`src/rtl/ram_sdp_port_arbiter_if.sv`:
```
// Client-side bundle for ram_sdp_port_arbiter: packed per-requester write/read
// requests, one-hot accepts and the shared read-response bus.
interface ram_sdp_port_arbiter_if #(
    parameter int NumPorts  = 4,
    parameter int AddrWidth = 9
);
    logic [NumPorts-1:0]           wr_valid;
    logic [NumPorts*AddrWidth-1:0] wr_addr;
    logic [NumPorts*32-1:0]        wr_data;
    logic [NumPorts-1:0]           wr_ready;
    logic [NumPorts-1:0]           rd_valid;
    logic [NumPorts*AddrWidth-1:0] rd_addr;
    logic [NumPorts-1:0]           rd_ready;
    logic [NumPorts-1:0]           rsp_valid;
    logic [31:0]                   rsp_data;

    modport master (
        output wr_valid, wr_addr, wr_data, rd_valid, rd_addr,
        input  wr_ready, rd_ready, rsp_valid, rsp_data
    );

    modport slave (
        input  wr_valid, wr_addr, wr_data, rd_valid, rd_addr,
        output wr_ready, rd_ready, rsp_valid, rsp_data
    );
endinterface

```
`src/rtl/ram_sdp_port_arbiter.sv`:
```
// Round-robin sharing of one SDP BRAM between NumPorts requesters, write and read arbitrated independently.
// Latency: accept in the request cycle; read response exactly ReadLatency cycles after rd_ready.
// Backpressure: requests hold valid until ready; responses have none and must be sunk.
module ram_sdp_port_arbiter #(
    parameter int NumPorts    = 4,
    parameter int AddrWidth   = 9,
    parameter int ReadLatency = 2
) (
    input  logic                 clk,
    input  logic                 reset_n,
    ram_sdp_port_arbiter_if.slave port,
    output logic                 mem_wr_en,
    output logic [AddrWidth-1:0] mem_wr_addr,
    output logic [31:0]          mem_wr_data,
    output logic                 mem_rd_en,
    output logic [AddrWidth-1:0] mem_rd_addr,
    input  logic [31:0]          mem_rd_data,
    output logic [15:0]          collision_cnt
);
    localparam int PW = (NumPorts > 1) ? $clog2(NumPorts) : 1;

    logic [PW-1:0]        wr_ptr, rd_ptr;
    logic [PW:0]          wr_pick, rd_pick;
    logic                 wr_gnt, rd_cand, rd_gnt, collide;
    logic [PW-1:0]        wr_idx, rd_idx;
    logic [AddrWidth-1:0] rd_cand_addr;
    logic                 pipe_vld [ReadLatency];
    logic [PW-1:0]        pipe_tag [ReadLatency];

    // Returns {found, index}: first request at or after ptr, wrapping.
    function automatic logic [PW:0] rr_pick(input logic [NumPorts-1:0] req, input logic [PW-1:0] ptr);
        logic [PW:0] res;
        int          idx;
        res = '0;
        for (int i = NumPorts - 1; i >= 0; i--) begin
            idx = (int'(ptr) + i) % NumPorts;
            if (req[idx]) res = {1'b1, PW'(idx)};
        end
        return res;
    endfunction

    function automatic logic [PW-1:0] next_ptr(input logic [PW-1:0] p);
        return (p == PW'(NumPorts - 1)) ? '0 : p + PW'(1);
    endfunction

    always_comb begin
        wr_pick       = rr_pick(port.wr_valid, wr_ptr);
        rd_pick       = rr_pick(port.rd_valid, rd_ptr);
        wr_gnt        = wr_pick[PW];
        wr_idx        = wr_pick[PW-1:0];
        rd_cand       = rd_pick[PW];
        rd_idx        = rd_pick[PW-1:0];
        mem_wr_addr   = '0;
        mem_wr_data   = '0;
        rd_cand_addr  = '0;
        port.wr_ready = '0;
        port.rd_ready = '0;
        for (int i = 0; i < NumPorts; i++) begin
            if (wr_gnt && wr_idx == PW'(i)) begin
                mem_wr_addr = port.wr_addr[i*AddrWidth +: AddrWidth];
                mem_wr_data = port.wr_data[i*32 +: 32];
            end
            if (rd_cand && rd_idx == PW'(i)) rd_cand_addr = port.rd_addr[i*AddrWidth +: AddrWidth];
        end
        // A read racing a write to the same word waits; no other reader takes its slot.
        collide     = wr_gnt && rd_cand && (rd_cand_addr == mem_wr_addr);
        rd_gnt      = rd_cand && !collide;
        mem_wr_en   = wr_gnt;
        mem_rd_en   = rd_gnt;
        mem_rd_addr = rd_gnt ? rd_cand_addr : '0;
        for (int i = 0; i < NumPorts; i++) begin
            if (wr_gnt && wr_idx == PW'(i)) port.wr_ready[i] = 1'b1;
            if (rd_gnt && rd_idx == PW'(i)) port.rd_ready[i] = 1'b1;
        end
    end

    always_ff @(posedge clk or negedge reset_n) begin
        if (!reset_n) begin
            wr_ptr        <= '0;
            rd_ptr        <= '0;
            collision_cnt <= '0;
        end else begin
            if (wr_gnt) wr_ptr <= next_ptr(wr_idx);
            if (rd_gnt) rd_ptr <= next_ptr(rd_idx);
            if (collide && collision_cnt != 16'hFFFF) collision_cnt <= collision_cnt + 16'd1;
        end
    end

    // Tag pipeline mirrors the RAM read latency so data and owner line up.
    always_ff @(posedge clk or negedge reset_n) begin
        if (!reset_n) begin
            for (int i = 0; i < ReadLatency; i++) begin
                pipe_vld[i] <= 1'b0;
                pipe_tag[i] <= '0;
            end
        end else begin
            pipe_vld[0] <= rd_gnt;
            pipe_tag[0] <= rd_idx;
            for (int i = 1; i < ReadLatency; i++) begin
                pipe_vld[i] <= pipe_vld[i-1];
                pipe_tag[i] <= pipe_tag[i-1];
            end
        end
    end

    always_comb begin
        port.rsp_valid = '0;
        port.rsp_data  = '0;
        for (int i = 0; i < NumPorts; i++) begin
            if (pipe_vld[ReadLatency-1] && pipe_tag[ReadLatency-1] == PW'(i)) port.rsp_valid[i] = 1'b1;
        end
        if (pipe_vld[ReadLatency-1]) port.rsp_data = mem_rd_data;
    end
endmodule

```
`src/flat_wrapper.sv`:
```
// flat-port wrapper written by rule: the top's interface ports become plain ports
module ram_sdp_port_arbiter_flat 
#(
    parameter int NumPorts    = 4,
    parameter int AddrWidth   = 9,
    parameter int ReadLatency = 2
)
  (clk, reset_n, mem_wr_en, mem_wr_addr, mem_wr_data, mem_rd_en, mem_rd_addr, mem_rd_data, collision_cnt, port_wr_valid, port_wr_addr, port_wr_data, port_rd_valid, port_rd_addr, port_wr_ready, port_rd_ready, port_rsp_valid, port_rsp_data);
  ram_sdp_port_arbiter_if #(.NumPorts(NumPorts), .AddrWidth(AddrWidth)) port_i ();
  input  logic clk;
  input  logic reset_n;
  output logic mem_wr_en;
  output logic [AddrWidth-1:0] mem_wr_addr;
  output logic [31:0] mem_wr_data;
  output logic mem_rd_en;
  output logic [AddrWidth-1:0] mem_rd_addr;
  input  logic [31:0] mem_rd_data;
  output logic [15:0] collision_cnt;
  input wire logic [$bits(port_i.wr_valid)-1:0] port_wr_valid;
  input wire logic [$bits(port_i.wr_addr)-1:0] port_wr_addr;
  input wire logic [$bits(port_i.wr_data)-1:0] port_wr_data;
  input wire logic [$bits(port_i.rd_valid)-1:0] port_rd_valid;
  input wire logic [$bits(port_i.rd_addr)-1:0] port_rd_addr;
  output wire logic [$bits(port_i.wr_ready)-1:0] port_wr_ready;
  output wire logic [$bits(port_i.rd_ready)-1:0] port_rd_ready;
  output wire logic [$bits(port_i.rsp_valid)-1:0] port_rsp_valid;
  output wire logic [$bits(port_i.rsp_data)-1:0] port_rsp_data;
  assign port_i.wr_valid = port_wr_valid;
  assign port_i.wr_addr = port_wr_addr;
  assign port_i.wr_data = port_wr_data;
  assign port_i.rd_valid = port_rd_valid;
  assign port_i.rd_addr = port_rd_addr;
  assign port_wr_ready = port_i.wr_ready;
  assign port_rd_ready = port_i.rd_ready;
  assign port_rsp_valid = port_i.rsp_valid;
  assign port_rsp_data = port_i.rsp_data;
  ram_sdp_port_arbiter #(.NumPorts(NumPorts), .AddrWidth(AddrWidth), .ReadLatency(ReadLatency)) u_core (.clk(clk), .reset_n(reset_n), .port(port_i), .mem_wr_en(mem_wr_en), .mem_wr_addr(mem_wr_addr), .mem_wr_data(mem_wr_data), .mem_rd_en(mem_rd_en), .mem_rd_addr(mem_rd_addr), .mem_rd_data(mem_rd_data), .collision_cnt(collision_cnt));
endmodule
```
`config.mk`:
```
export PLATFORM = ihp-sg13g2
export DESIGN_NAME = ram_sdp_port_arbiter_flat
export DESIGN_NICKNAME = d
export VERILOG_FILES = /design/src/rtl/ram_sdp_port_arbiter_if.sv /design/src/rtl/ram_sdp_port_arbiter.sv /design/src/flat_wrapper.sv
export SDC_FILE = /design/constraint.sdc
export NUM_CORES = 1
export LEC_CHECK = 0
export BUFFER_PORTS_ARGS = -buffer_cell sg13g2_buf_2
export CORE_AREA = 18 18 131 134
export CTS_CLUSTER_DIAMETER = 100
export DETAILED_ROUTE_END_ITERATION = 10
export DIE_AREA = 0 0 149 152
export GPL_TIMING_DRIVEN = 0
export PLACE_DENSITY = 0.88
export SYNTH_ARGS = -nofsm -noshare
export SYNTH_HDL_FRONTEND = slang
export SYNTH_SLANG_ARGS = --single-unit
```
`constraint.sdc`:
```
create_clock -name clk -period 5.16 [get_ports clk]
set_clock_uncertainty 0.2 [all_clocks]
set_input_delay 0.258 -clock clk [delete_from_list [all_inputs] [get_ports clk]]
set_output_delay 0.258 -clock clk [all_outputs]
set_load 0.1 [all_outputs]
```
**After elaboration in Yosys (flattened, before gate mapping)**

Cells that the tools add are included.

- Register bits after elaboration: 26
- Output and inout port bits: 112
- Logic and storage cells: 129
- Input port bits: 242

- Equality and inequality tests: 11
- Reduce and logical (&&, ||, !) cells: 30
- Bitwise operators: 6
- Add/sub/neg operators: 9
- $lt $le $gt $ge: 8
- Mux-type cells: 58

Operators with widths:

| cell | count |
|---|---|
| 32-bit 2-to-1 mux | 5 |
| 9-bit 2-to-1 mux | 9 |
| 1-bit 2-to-1 mux | 26 |
| 3-bit by 4-bit less-than comparator with 1-bit output (second input constant) | 6 |
| 3-bit 2-to-1 mux | 8 |
| 1-bit logical AND | 20 |
| 16-bit by 1-bit adder with 16-bit output (second input constant) | 1 |
| 1-bit binary-select mux with 2-bit select | 8 |
| 16-bit != test (second input constant) | 1 |
| 2-bit equality test (second input constant) | 6 |
| 2-bit OR reduction | 6 |
| 9-bit equality test | 1 |
| 2-bit by 1-bit adder with 2-bit output (second input constant) | 4 |
| 2-bit adder (second input constant) | 4 |
| 1-bit AND (first input constant) | 6 |
| 2-bit by 1-bit equality test with 1-bit output (second input constant) | 3 |
| 2-bit zero test | 3 |
| 2-bit by 3-bit less-than comparator with 1-bit output (second input constant) | 2 |
| 2-bit 2-to-1 mux | 2 |
| 1-bit zero test | 1 |

**Logic depth before layout (Yosys ltp)**

Gate-level depths: netlist of run 1.

- Depth in word-level cells: 22
- Gate-level depth with buffers: 14
- Depth with buffers taken out: 11

**Least setup slack after synthesis of run 1**

No wires, ideal clock.

- Path type: in2out
- Start: input port port_wr_valid[2]
- End: output port port_rd_ready[3]
- Stages on the path: 13
- Required time: 4.702 ns
- Path buffers: 3
- Path slack: 1.370 ns
- Arrival: 3.332 ns
- Cell sequence: inv_1 o21ai_1 a221oi_1 buf_1 buf_2 a22oi_1 nand3_1 xor2_1 nand4_1 nor3_1 or2_1 buf_4 nor4_1

- Word-level cells in the longest chain between the ends: 19
- Elaborated cells on any way between the ends: 34
- Those cells by class: eq/ne: 4; mux: 20; reduce/logical: 10

RTL lines:

| what | line | RTL |
|---|---|---|
| start: declaration | flat_wrapper.sv:19 | `input wire logic [$bits(port_i.wr_valid)-1:0] port_wr_valid;` |
| 1-bit binary-select mux with 2-bit select | ram_sdp_port_arbiter.sv:37 | `if (req[idx]) res = {1'b1, PW'(idx)};` |
| 1-bit 2-to-1 mux (not written as such) (2 in series) | ram_sdp_port_arbiter.sv:37 |  |
| 3-bit 2-to-1 mux (3 in series) | ram_sdp_port_arbiter.sv:37 |  |
| 3-bit 2-to-1 mux * | ram_sdp_port_arbiter.sv:37 |  |
| 2-bit zero test | ram_sdp_port_arbiter.sv:59 | `if (wr_gnt && wr_idx == PW'(i)) begin` |
| 1-bit logical AND | ram_sdp_port_arbiter.sv:59 |  |
| 9-bit 2-to-1 mux (3 in series) | ram_sdp_port_arbiter.sv:59 |  |
| 9-bit 2-to-1 mux * | ram_sdp_port_arbiter.sv:59 |  |
| named net mem_wr_addr[8] | flat_wrapper.sv:13 | `output logic [AddrWidth-1:0] mem_wr_addr;` |
| 9-bit equality test * | ram_sdp_port_arbiter.sv:66 | `collide = wr_gnt && rd_cand && (rd_cand_addr == mem_wr_addr);` |
| 1-bit logical AND * | ram_sdp_port_arbiter.sv:66 |  |
| 1-bit zero test * | ram_sdp_port_arbiter.sv:67 | `rd_gnt = rd_cand && !collide;` |
| 1-bit logical AND * | ram_sdp_port_arbiter.sv:67 |  |
| 1-bit logical AND * | ram_sdp_port_arbiter.sv:73 | `if (rd_gnt && rd_idx == PW'(i)) port.rd_ready[i] = 1'b1;` |
| 1-bit 2-to-1 mux * | ram_sdp_port_arbiter.sv:73 |  |
| end: declaration | flat_wrapper.sv:25 | `output wire logic [$bits(port_i.rd_ready)-1:0] port_rd_ready;` |

The timed path passes the listed nets; every way through them passes the cells marked *. The select of a mux whose other input is x is not followed.

**Worst setup path in the final report of run 1**

- Start: register u_core.rd_ptr[0]
- End: output port mem_rd_addr[5]

- Word-level cells in the longest chain between the ends: 19
- Elaborated cells on any way between the ends: 36
- Those cells by class: add/sub: 3; eq/ne: 4; mux: 20; reduce/logical: 9

RTL lines:

| what | line | RTL |
|---|---|---|
| start: declaration | ram_sdp_port_arbiter.sv:22 | `logic [PW-1:0] wr_ptr, rd_ptr;` |
| start signal: assignment | ram_sdp_port_arbiter.sv:84 | `if (rd_gnt) rd_ptr <= next_ptr(rd_idx);` |
| 2-bit adder | ram_sdp_port_arbiter.sv:36 | `idx = (int'(ptr) + i) % NumPorts;` |
| 1-bit binary-select mux with 2-bit select | ram_sdp_port_arbiter.sv:37 |  |
| 1-bit 2-to-1 mux (not written as such) (2 in series) | ram_sdp_port_arbiter.sv:37 |  |
| 3-bit 2-to-1 mux (3 in series) | ram_sdp_port_arbiter.sv:37 |  |
| 3-bit 2-to-1 mux * | ram_sdp_port_arbiter.sv:37 |  |
| named net u_core.rd_pick[1] | ram_sdp_port_arbiter.sv:23 | `logic [PW:0] wr_pick, rd_pick;` |
| 2-bit zero test | ram_sdp_port_arbiter.sv:63 | `if (rd_cand && rd_idx == PW'(i)) rd_cand_addr = port.rd_addr[i*AddrWidth +: AddrWidth];` |
| 1-bit logical AND | ram_sdp_port_arbiter.sv:63 |  |
| 9-bit 2-to-1 mux (3 in series) | ram_sdp_port_arbiter.sv:63 |  |
| 9-bit 2-to-1 mux * | ram_sdp_port_arbiter.sv:63 |  |
| 9-bit equality test | ram_sdp_port_arbiter.sv:66 |  |
| 1-bit logical AND | ram_sdp_port_arbiter.sv:66 |  |
| 1-bit zero test | ram_sdp_port_arbiter.sv:67 |  |
| 1-bit logical AND | ram_sdp_port_arbiter.sv:67 |  |
| 9-bit 2-to-1 mux * | ram_sdp_port_arbiter.sv:70 | `mem_rd_addr = rd_gnt ? rd_cand_addr : '0;` |
| end: declaration | flat_wrapper.sv:16 | `output logic [AddrWidth-1:0] mem_rd_addr;` |

Marks and branches as above.

==> summary.md, run 1 <==
| Metric | Value |
|---|---|
| Status | finished, violations left |
| Failing checks | hold timing |
| Initial Utilization | 0.4020 |
| GP Congestion | roughly 0.73 |
| Power Dens Cells | ~190 nW/µm² |
| DRC violations left | 0 |
| Share of layout cells above drive strength 1 | 0.4595 |
| Placed Cells | 804 |
| Seq pwr share | 0.195 |
| H-tree depth | 2 |
| Tap cells | 0 |
| Startpoint types | flip-flop |
| Int Pwr | ~650 µW |
| Cell variety after synth | 31 |
| CTS tree | built |
| Hold path startpoint | u_core.pipe_vld[1] |
| Non-Filler Instances | ~810 |
| Core ar. | roughly 13000 µm² |
| Origin of the worst setup path | u_core.rd_ptr[0] |
| Slew of the pin with the lowest slew margin | ~370 ps |
| Achievable Freq | ~280 MHz |
| Synth Flop Type | dfrbpq_1 |
| Vias per std cell | between 5 and 6 |
| Cells after Synth | around 430 |
| Global Route Usage Sum | 0.1447 |
| Setup WS pre-CTS | around 1700 ps |
| Final setup violation count | 0 |
| Area share of the largest cell type after synthesis | 0.2488 |
| WP data required | about 4700 ps |
| Largest net degree at the start of global routing | 11 |
| Tightest Hold Check Type | reg2reg |
| Cell Area, Synth | 5120 µm² |
| Dpl cell area | roughly 8500 µm² |
| Finished Cell Area | about 8600 µm² |
| Post-synth top cells | nand2_1, nand3_1, a22oi_1, and2_1, dfrbpq_1 |
| Post-Route WL | between 20 and 30 mm |
| Area delta synth->final | 68.28% |
| Metal2 Wirelength | 11.38 mm |
| Final Max Slew Viols | 0 |
| Post-CTS Setup Repair Bufs | 0 |
| Pleak | roughly 0.32 µW |
| Switching part of the total | 0.5989 |
| R2R Path Start | u_core.rd_ptr[0] |
| Clock transition at path regs | ~50 ps |
| Dominant cell type by area after synthesis | dfrbpq_1 |
| DR top layer | Metal5 |
| Worst slew margin | 0.8517 |
| CTS resizes | 0 |
| Vias in the first global route | around 4400 |
| Die area | 22650 µm² |
| Metal3 WL post-DR | about 13 mm |
| Via Count | 4601 |
| Root buf cell | buf_4 |
| Final HPWL DP | 22.98 mm |
| Die W | around 150 µm |
| Avg Inst Size Synth | between 10 and 15 µm² |
| Worst Path Max Fanout | 8 |
| Max VDD drop | roughly 3.4 mV |
| Fin crit share | 0.6869 |
| Register area share after synthesis | 0.2488 |
| Worst-skew pair later-pin latency | 190 ps |
| Syn_nets | between 600 and 700 |
| First-pass GRT wire length | approximately 36 mm |
| Initial antenna violation count | 0 |
| Avg WL per Cell | about 31 µm |
| Top area cells in the synthesized netlist | dfrbpq_1, nand2_1, a22oi_1, nand3_1, and2_1 |
| Number of synthesized register bits | 26 |
| Total grt overflow | 0 |
| WP data arrival | between 3000 and 4000 ps |
| Pins over their fanout limit | 0 |
| Pre-antenna DRT Iters | 5 |
| Count leader, synth | nand2_1 |
| Switching pwr | roughly 980 µW |
| Nets | 1056 |
| Hold Vio Cnt, Final | 1 |
| Endpoint type of the worst setup path | primary output |
| Unrepaired setup endpoints after global routing | no |
| Synthesis warning total | 1 |
| Sink Count | 26 |
| Setup Crit Path Kind | reg2out |
| Total CTS buffers | 5 |
| Fillers | 691 |
| Antenna diode count | 0 |
| Total negative slack | 0 ps |
| Buffers on Ports | between 300 and 400 |
| Min Hold Slack | -1.153 ps |
| Metal4 wire len | around 1.0 mm |
| Combinational Power Share | 0.756 |
| FP Rows | 30 |
| I/O pins | 354 |
| Fin crit period | between 3000 and 4000 ps |
| Clock network fraction of total power | 0.049 |
| Max clock buf depth | 2 |
| Max cap viols | 0 |
| Die H | ~150 µm |
| Antenna-violating nets left | 0 |
| DRT iter0 DRCs | around 440 |
| Final Worst Setup Slack | ~1600 ps |
final timing paths:
kind | slack [ps] | endpoint | cells after the start
worst max-delay path | 1620 | mem_rd_addr[5] | 17
worst min-delay path | -1 | u_core.pipe_vld[0] | 0
worst max register to register | 2070 | u_core.collision_cnt[7] | 15
worst min register to register | -1 | u_core.pipe_vld[0] | 0
max in group asynchronous | 4230 | u_core.collision_cnt[0] | 3
min in group asynchronous | 40 | u_core.pipe_vld[1] | 1
cells by family (layout without fill, tap and decap cells):
family                    count (synthesis)  count (layout)  share of synthesized area
buffers and inverters                    48             436                    0.08011
AOI/OAI and AO/OA                        79              79                     0.1730
xor gates and xnor gates                 20              20                    0.05672
muxes                                    12              12                    0.04254
DFF                                      26              26                     0.2488
and+or+nand+nor                         241             241                     0.3988
power groups by stage:
stage / clock network (µW) / logic [µW] / registers (µW)
final: 79.7 / 1240 / 319
after global routing: 88.9 / 1290 / 321
after CTS: 80.7 / 1230 / 318
after detailed placement: 0 / 1220 / 322
after global placement: 0 / 1190 / 321
after floorplan: 0 / 909 / 332
layout by cell type, fill, tap and decap left out, types with 2 or more instances in the layout:
cell,instances
nor4_1,2
buf_4,7
a21o_1,6
nor3_1,5
nand2_1,98
inv_1,17
buf_1,49
mux2_1,12
xor2_1,7
nor2_1,14
buf_8,4
a22oi_1,43
a21oi_1,9
nand3_1,46
and2_1,43
dfrbpq_1,26
a21oi_2,2
xnor2_1,13
nor2b_1,2
a221oi_1,11
and3_1,3
nand2b_1,8
nand4_1,6
buf_2,357
o21ai_1,8
or2_1,8
and4_1,3
critical path, cell delays in order, from the launching register on:
cell and delay (ps):
dfrbpq_1 180, buf_4 100, inv_2 30, a221oi_1 240
nor2_2 140, buf_8 110, buf_1 180, mux2_1 180
a221oi_1 230, xor2_1 190, nand4_1 220, nor3_1 300
or2_1 140, buf_4 110, buf_2 90, buf_1 170
nor2_1 70, buf_2 210
flip-flops by register name, summed over array words and instances (netlist names):
register	flops
u_core.pipe_tag	4
u_core.pipe_vld	2
u_core.rd_ptr	2
u_core.wr_ptr	2
u_core.collision_cnt	16
metrics by stage:
stage	hold WS [ps]	utilization	power, µW
after global placement	-13.96	0.6527	1511
after global routing	3.040	0.6765	1696
after CTS	0.4274	0.6754	1628
after floorplan	-16.42	-	1241
after detailed placement	-13.94	0.6675	1546
final	-1.153	0.6765	1634
layout make-up:
class	instances	area (µm²)	area share
multi-input combinational	352	3436	0.3988
timing repair buffer	381	3413	0.3961
sequential	26	1274	0.1478
buffer	32	321.1	0.03727
inverter	16	88.91	0.01032
clock buffer	5	72.58	0.008423
clock inverter	2	10.89	0.001263
routing by layer:
layer   GRT usage  vias to the layer above
Metal1          -                     2278
Metal2     0.3321                     2111
Metal3     0.2532                      204
Metal4          0                        8
Metal5          0                        -
what timing repair did:
item | 4_1_cts | 5_1_grt
endpoints found under the hold margin | 1 | 0
endpoints found under the setup margin | 0 | 0
hold buffers | 1 | 0
(Power assumes the default switching activity.)
==> run 2: changes to the inputs <==
Settings changed: CORE_AREA 18 18 131 134 to 18 18 136 139, DIE_AREA 0 0 149 152 to 0 0 154 157, PLACE_DENSITY 0.88 to 0.81.
Clock period 5.16 ns to 3.4 ns, I/O delays scaled along.
==> run 2 against run 1 <==
Against the previous run: the flow now finishes without violations; count of clock-buffer cells in the layout unchanged; critical endpoint is now mem_rd_addr[3]; flip-flop and latch count unchanged; first-iteration DRC count down 12%; combinational power up 53%; register-to-register slack worse by 1700 ps; die area up 6.8%; largest power group unchanged; critical path type unchanged.
==> summary.md, run 2 (synthesized netlist as in run 1, its figures left out) <==
| Metric | Value |
|---|---|
| Pre-antenna DRT Iters | 4 (-1) |
| Vias in the first global route | 4575 (+3.7%) |
| I/O pins | 354 (unchanged) |
| Antenna diode count | 0 (unchanged) |
| Buffers on Ports | 352 (unchanged) |
| Die H | 157 µm (+3.3%) |
| Tap cells | 0 (unchanged) |
| Clock transition at path regs | 50 ps (about the same) |
| Tightest Hold Check Type | in2reg |
| Most common cell after layout, fill and taps aside | buf_2 |
| Max cap viols | 0 (unchanged) |
| H-tree depth | 2 (unchanged) |
| Total grt overflow | 0 (unchanged) |
| Metal2 Wirelength | 11.50 mm (+1.1%) |
| Sink Count | 26 (unchanged) |
| Status | finished, final reports clean |
| DR top layer | Metal5 |
| Vias per std cell | 5.603 (-0.87%) |
| Design Power | 2501 µW (+53%) |
| Critical path, cell by cell | buf_4 > inv_2 > a221oi_1 > nor2_2 > buf_8 > buf_2 > mux2_1 > a221oi_1 > xor2_1 > nand4_1 > nor3_2 > or2_1 > buf_4 > buf_2 > buf_1 > nor2_1 > buf_2 |
| Max reg flops | 16 (unchanged) |
| Crit-path slowest cell | a221oi_1 |
| Total CTS buffers | 5 (unchanged) |
| Die W | 154 µm (+3.4%) |
| Hold Vio Cnt, Final | 0 (-1) |
| Largest net degree at the start of global routing | 11 (unchanged) |
| Unrepaired setup endpoints after global routing | no |
| Pleak | 0.3807 µW (+20%) |
| Max clock buf depth | 2 (unchanged) |
| Setup Crit Path Kind | reg2out |
| Most frequent CP cell | buf_2 |
| Final HPWL DP | 22.78 mm (-0.85%) |
| Area delta synth->final | 69.99% |
| Worst Path Max Fanout | 8 (unchanged) |
| Worst-skew pair later-pin latency | 200 ps (about the same) |
| Layout Utilization | 0.6316 (-0.04490) |
| Metal3 WL post-DR | 12.51 mm (-4.5%) |
| Via Count | 4589 (-0.26%) |
| First-pass GRT wire length | 35.81 mm (+0.44%) |
| DRC violations left | 0 (unchanged) |
| Initial Utilization | 0.3716 (-0.03043) |
| CP peak stage delay | 250 ps (-50 ps) |
| Fin crit period | approximately 3200 ps |
| CTS tree | built |
| Final setup violation count | 0 (unchanged) |
| Placed Cells | 805 (+0.12%) |
| Nets | 1061 (+0.47%) |
| Slew of the pin with the lowest slew margin | 345.7 ps (-26.09 ps) |
| Largest reg by FF count | u_core.collision_cnt |
| Power Dens Cells | 287.4 nW/µm² (+52%) |
| Pins over their fanout limit | 0 (unchanged) |
| Startpoint types | flip-flop |
| DRT iter0 DRCs | 385 (-12%) |
| WP data required | 3030 ps (-1670 ps) |
| WP data arrival | 2860 ps (-230 ps) |
| Final Max Slew Viols | 0 (unchanged) |
| GP Congestion | 0.7409 (+1.7%) |
| Avg WL per Cell | 31.11 µm (-0.97%) |
| FP Rows | 31 (+3.3%) |
| Initial antenna violation count | 0 (unchanged) |
| Setup WS pre-CTS | 277.0 ps (-1451 ps) |
| Max VDD drop | 4.803 mV (+43%) |
| Metal4 wire len | 1.452 mm (+42%) |
| Die area | 24180 µm² (+6.8%) |
| Antenna-violating nets left | 0 (unchanged) |
| Post-Route WL | 25.48 mm (-0.36%) |
| Endpoint type of the worst setup path | primary output |
| Core ar. | 13780 µm² (+8.2%) |
| Non-Filler Instances | 819 (+0.61%) |
| Total negative slack | 0 ps (unchanged) |
| Biggest registers after layout | u_core.collision_cnt: 16 flops, u_core.pipe_tag: 4 flops |
| Achievable Freq | between 300 and 400 MHz |
| Share of layout cells above drive strength 1 | 0.4628 (+0.003300) |
| Final Worst Setup Slack | 166.8 ps (-1449 ps) |
| Worst slew margin | 0.8621 (+0.01040) |
| Root buf cell | buf_4 |
| Commonest non-fill, non-tap cells in the layout | buf_2, nand2_1, buf_1, nand3_1 |
| Fin crit share | 0.9509 |
| Global Route Usage Sum | 0.1367 (-0.007938) |
-- run 2: cell types whose count changed in the layout (fill, tap and decap cells not counted), sizes merged --
| cell | previous run | this run |
|---|---|---|
| buf | 417 | 420 |
| dlygate4sd3 | 1 | 3 |
-- run 2: final timing paths --
check	cells past startpoint	endpoint	slack, ps	start
setup / recovery	17	mem_rd_addr[3]	170	u_core.rd_ptr[0]
hold / removal	3	u_core.wr_ptr[0]	50	port_wr_valid[1]
setup reg to reg	16	u_core.collision_cnt[7]	390	u_core.rd_ptr[0]
hold reg to reg	1	u_core.collision_cnt[8]	100	u_core.collision_cnt[8]
max in group asynchronous	3	u_core.wr_ptr[0]	2580	reset_n
min in group asynchronous	2	u_core.collision_cnt[5]	110	reset_n
-- run 2: final cells by class --
class	instances	area [µm²]
plain buffers	32	321.1
clock buffers	5	72.58
clock inverters	2	10.89
fillers	760	5077
inverters	16	88.91
multi-input cells	352	3460
flip-flops and latches	26	1274
repair buffers	386	3476
-- run 2: what timing repair did --
item	CTS	global route
resized for setup	0	4
setup buffers	0	3
hold endpoints to repair	3	0
setup endpoints to repair	0	8
hold buffers	3	0
-- run 2: per-stage QoR --
step	cell area (µm²)	hold WS (ps)
2_1_floorplan	5131	-16.42
3_3_place_gp	8324	-14.69
3_5_place_dp	8520	-12.76
4_1_cts	8653	41.41
5_1_grt	8704	49.43
6_report	8704	46.30
-- run 2: worst max-delay path, delay by kind of cell, from the launching register on --
kind	cells	cell delay (ps)
AOI/OAI and AO/OA	2	470
and+or+nand+nor	5	690
muxes	1	150
DFF	1	190
xor gates and xnor gates	1	170
buffers and inverters	8	1000
-- run 2: layer usage --
layer	GRT usage	up-vias
Metal1	-	2290
Metal2	0.3155	2062
Metal3	0.2302	235
Metal4	0.01361	2
Metal5	0	-
-- run 2: power breakdown --
part | internal (µW) | switching (µW) | total (µW)
clock network | 56.1 | 65.0 | 121
logic | 485 | 1410 | 1900
registers | 467 | 16.4 | 483
total | 1010 | 1490 | 2500
==> run 3: changes to the inputs <==
Settings changed: CORE_AREA 18 18 136 139 to 18 18 131 134, DIE_AREA 0 0 154 157 to 0 0 149 152, PLACE_DENSITY 0.81 to 0.88.
Clock period 3.4 ns to 3.9 ns, I/O delays scaled along.
==> run 3 against run 2 <==
Against the previous run: the flow now finishes with violations (hold timing); global-route usage is 0.80 points higher; setup slack better by 240 ps; via count is 1.0% higher.
==> summary.md, run 3 (synthesized netlist as in run 1, its figures left out) <==
| Metric | Value |
|---|---|
| Status | finished, violations left |
| Failing checks | hold timing |
| Min Hold Slack | -1.148 ps (-47.45 ps) |
| Pre-antenna DRT Iters | 5 (+1) |
| Global Route Usage Sum | 0.1447 (+0.007982) |
| Setup Crit Path Kind | reg2out |
| Clock transition at path regs | 50 ps (about the same) |
| Max cap viols | 0 (unchanged) |
| R2R depth | 15 (-1) |
| Startpoint types | flip-flop |
| Worst-skew pair later-pin latency | 190 ps (about the same) |
| Die area | 22650 µm² (-6.3%) |
| Origin of the worst setup path | u_core.rd_ptr[0] |
| Commonest non-fill, non-tap cells in the layout | buf_2, nand2_1, buf_1, nand3_1 |
| Max VDD drop | 4.425 mV (-7.9%) |
| Sink Count | 26 (unchanged) |
| Crit-path slowest cell | nor3_1 |
| Final Max Slew Viols | 0 (unchanged) |
| Via Count | 4635 (+1.0%) |
| Slew of the pin with the lowest slew margin | 371.5 ps (+25.81 ps) |
| R2R Path Start | u_core.rd_ptr[0] |
| Buffers on Ports | 352 (unchanged) |
| Achievable Freq | roughly 290 MHz |
| Pleak | 0.3181 µW (-16%) |
| Layout Utilization | 0.6778 (+0.04618) |
| Worst Path Max Fanout | 8 (unchanged) |
| Share of layout cells above drive strength 1 | 0.4589 (-0.003864) |
| I/O pins | 354 (unchanged) |
| Reg2reg end | u_core.collision_cnt[7] |
| Endpoint type of the worst setup path | primary output |
| Placed Cells | 804 (-0.12%) |
| Die W | 149 µm (-3.2%) |
| Post-Route WL | 25.55 mm (+0.30%) |
| Largest reg by FF count | u_core.collision_cnt |
| Avg WL per Cell | 31.35 µm (+0.79%) |
| Initial Utilization | 0.4020 (+0.03043) |
| Crit path to | mem_rd_addr[5] |
| Final HPWL DP | 22.98 mm (+0.86%) |
| Area delta synth->final | 68.60% |
| R2R Setup Slk | 800 ps (+410 ps) |
| Max reg flops | 16 (unchanged) |
| CTS tree | built |
| Pins over their fanout limit | 0 (unchanged) |
| FP Rows | 30 (-3.2%) |
| WP data arrival | 3090 ps (+230 ps) |
| Biggest registers after layout | u_core.collision_cnt: 16 flops, u_core.pipe_tag: 4 flops |
| Fin crit share | 0.8946 |
| DRT iter0 DRCs | 420 (+9.1%) |
| Fin crit period | roughly 3500 ps |
| Fillers | 686 (-9.7%) |
| Initial antenna violation count | 0 (unchanged) |
| Post-CTS Setup Repair Bufs | 0 (unchanged) |
| Critical path, cell by cell | buf_4 > inv_2 > a221oi_1 > nor2_2 > buf_8 > buf_1 > mux2_1 > a221oi_1 > xor2_1 > nand4_1 > nor3_1 > or2_1 > buf_4 > buf_2 > buf_1 > nor2_1 > buf_2 |
| Die H | 152 µm (-3.2%) |
| Hold Vio Cnt, Final | 1 (+1) |
| Tightest Hold Check Type | reg2reg |
| Total CTS buffers | 5 (unchanged) |
| Root buf cell | buf_4 |
| Vias in the first global route | 4419 (-3.4%) |
| First-pass GRT wire length | 35.67 mm (-0.40%) |
| Unrepaired setup endpoints after global routing | no |
| Core ar. | 12740 µm² (-7.6%) |
| Power Dens Cells | 250.5 nW/µm² (-13%) |
| Non-Filler Instances | 815 (-0.49%) |
| GP Congestion | 0.7287 (-1.6%) |
| Final setup violation count | 0 (unchanged) |
| Nets | 1057 (-0.38%) |
| Worst slew margin | 0.8518 (-0.01029) |
| Total grt overflow | 0 (unchanged) |
| Most common cell after layout, fill and taps aside | buf_2 |
| Antenna-violating nets left | 0 (unchanged) |
| Max clock buf depth | 2 (unchanged) |
| DRC violations left | 0 (unchanged) |
| Largest net degree at the start of global routing | 11 (unchanged) |
| H-tree depth | 2 (unchanged) |
| WP data required | 3500 ps (+470 ps) |
| Antenna diode count | 0 (unchanged) |
| CP peak stage delay | 300 ps (+50 ps) |
| Total negative slack | 0 ps (unchanged) |
| Tap cells | 0 (unchanged) |
| Vias per std cell | 5.687 (+1.5%) |
==> run 3: changes by cell type in the layout (fill, tap and decap cells not counted), sizes merged <==
| cell | delta |
|---|---|
| buf | -3 |
| dlygate4sd3 | -1 |
==> run 3: per-layer routing <==
layer	share of wire	up-vias	wire (µm)	track usage
Metal5	0.0014	-	36	0
Metal4	0.041	2	1051	0
Metal3	0.52	209	13170	0.2534
Metal2	0.44	2146	11290	0.3321
Metal1	-	2278	-	-
==> run 3: where the power goes <==
| group | switching, µW | total (µW) | internal [µW] |
|---|---|---|---|
| registers | 15.0 | 422 | 407 |
| logic | 1220 | 1640 | 411 |
| clock network | 56.5 | 106 | 49.0 |
| total | 1300 | 2160 | 867 |
==> run 3: how the worst min path moves through the flow <==
stage / startpoint / end / slack [ps] / cells after the start
after global placement: u_core.pipe_vld[1] / u_core.pipe_vld[0] / -10 / 0
final: u_core.pipe_vld[1] / u_core.pipe_vld[0] / -1 / 0
after CTS: u_core.pipe_vld[1] / u_core.pipe_vld[0] / 0.4 / 0
after floorplan: u_core.pipe_tag[2] / u_core.pipe_tag[0] / -20 / 0
after global routing: u_core.pipe_vld[1] / u_core.pipe_vld[0] / 3 / 0
after detailed placement: u_core.pipe_tag[2] / u_core.pipe_tag[0] / -10 / 0
==> run 3: worst max-delay path: cells and delay by family, from the launching register on <==
family / cells / cell delay, ps
buffers and inverters: 8 / 1010
flip-flops: 1 / 180
AND/OR/NAND/NOR: 5 / 870
multiplexers: 1 / 180
XOR/XNOR: 1 / 190
AO/OA/AOI/OAI: 2 / 470
==> run 3: timing repair <==
action | CTS | global route
hold buffers | 2 | 0
endpoints found under the hold margin | 2 | 0
endpoints found under the setup margin | 0 | 0
resized for setup | 0 | 0
==> run 3: cell type report <==
cell class	count	area [µm²]	share of cell area
Multi-Input combinational cell	352	3436	0.3981
Timing Repair Buffer	382	3429	0.3972
Sequential cell	26	1274	0.1475
Clock buffer	5	72.58	0.008407
Inverter	16	88.91	0.01030
Clock inverter	2	10.89	0.001261
Buffer	32	321.1	0.03720
==> run 3: per-stage QoR <==
stage | instance area [µm²] | power (µW) | worst slack (ps)
6_report | 8633 | 2163 | 410.9
5_1_grt | 8633 | 2244 | 151.6
4_1_cts | 8618 | 2155 | 408.9
3_5_place_dp | 8502 | 2046 | 594.3
3_3_place_gp | 8314 | 1999 | 1013
2_1_floorplan | 5120 | 1642 | 228.1
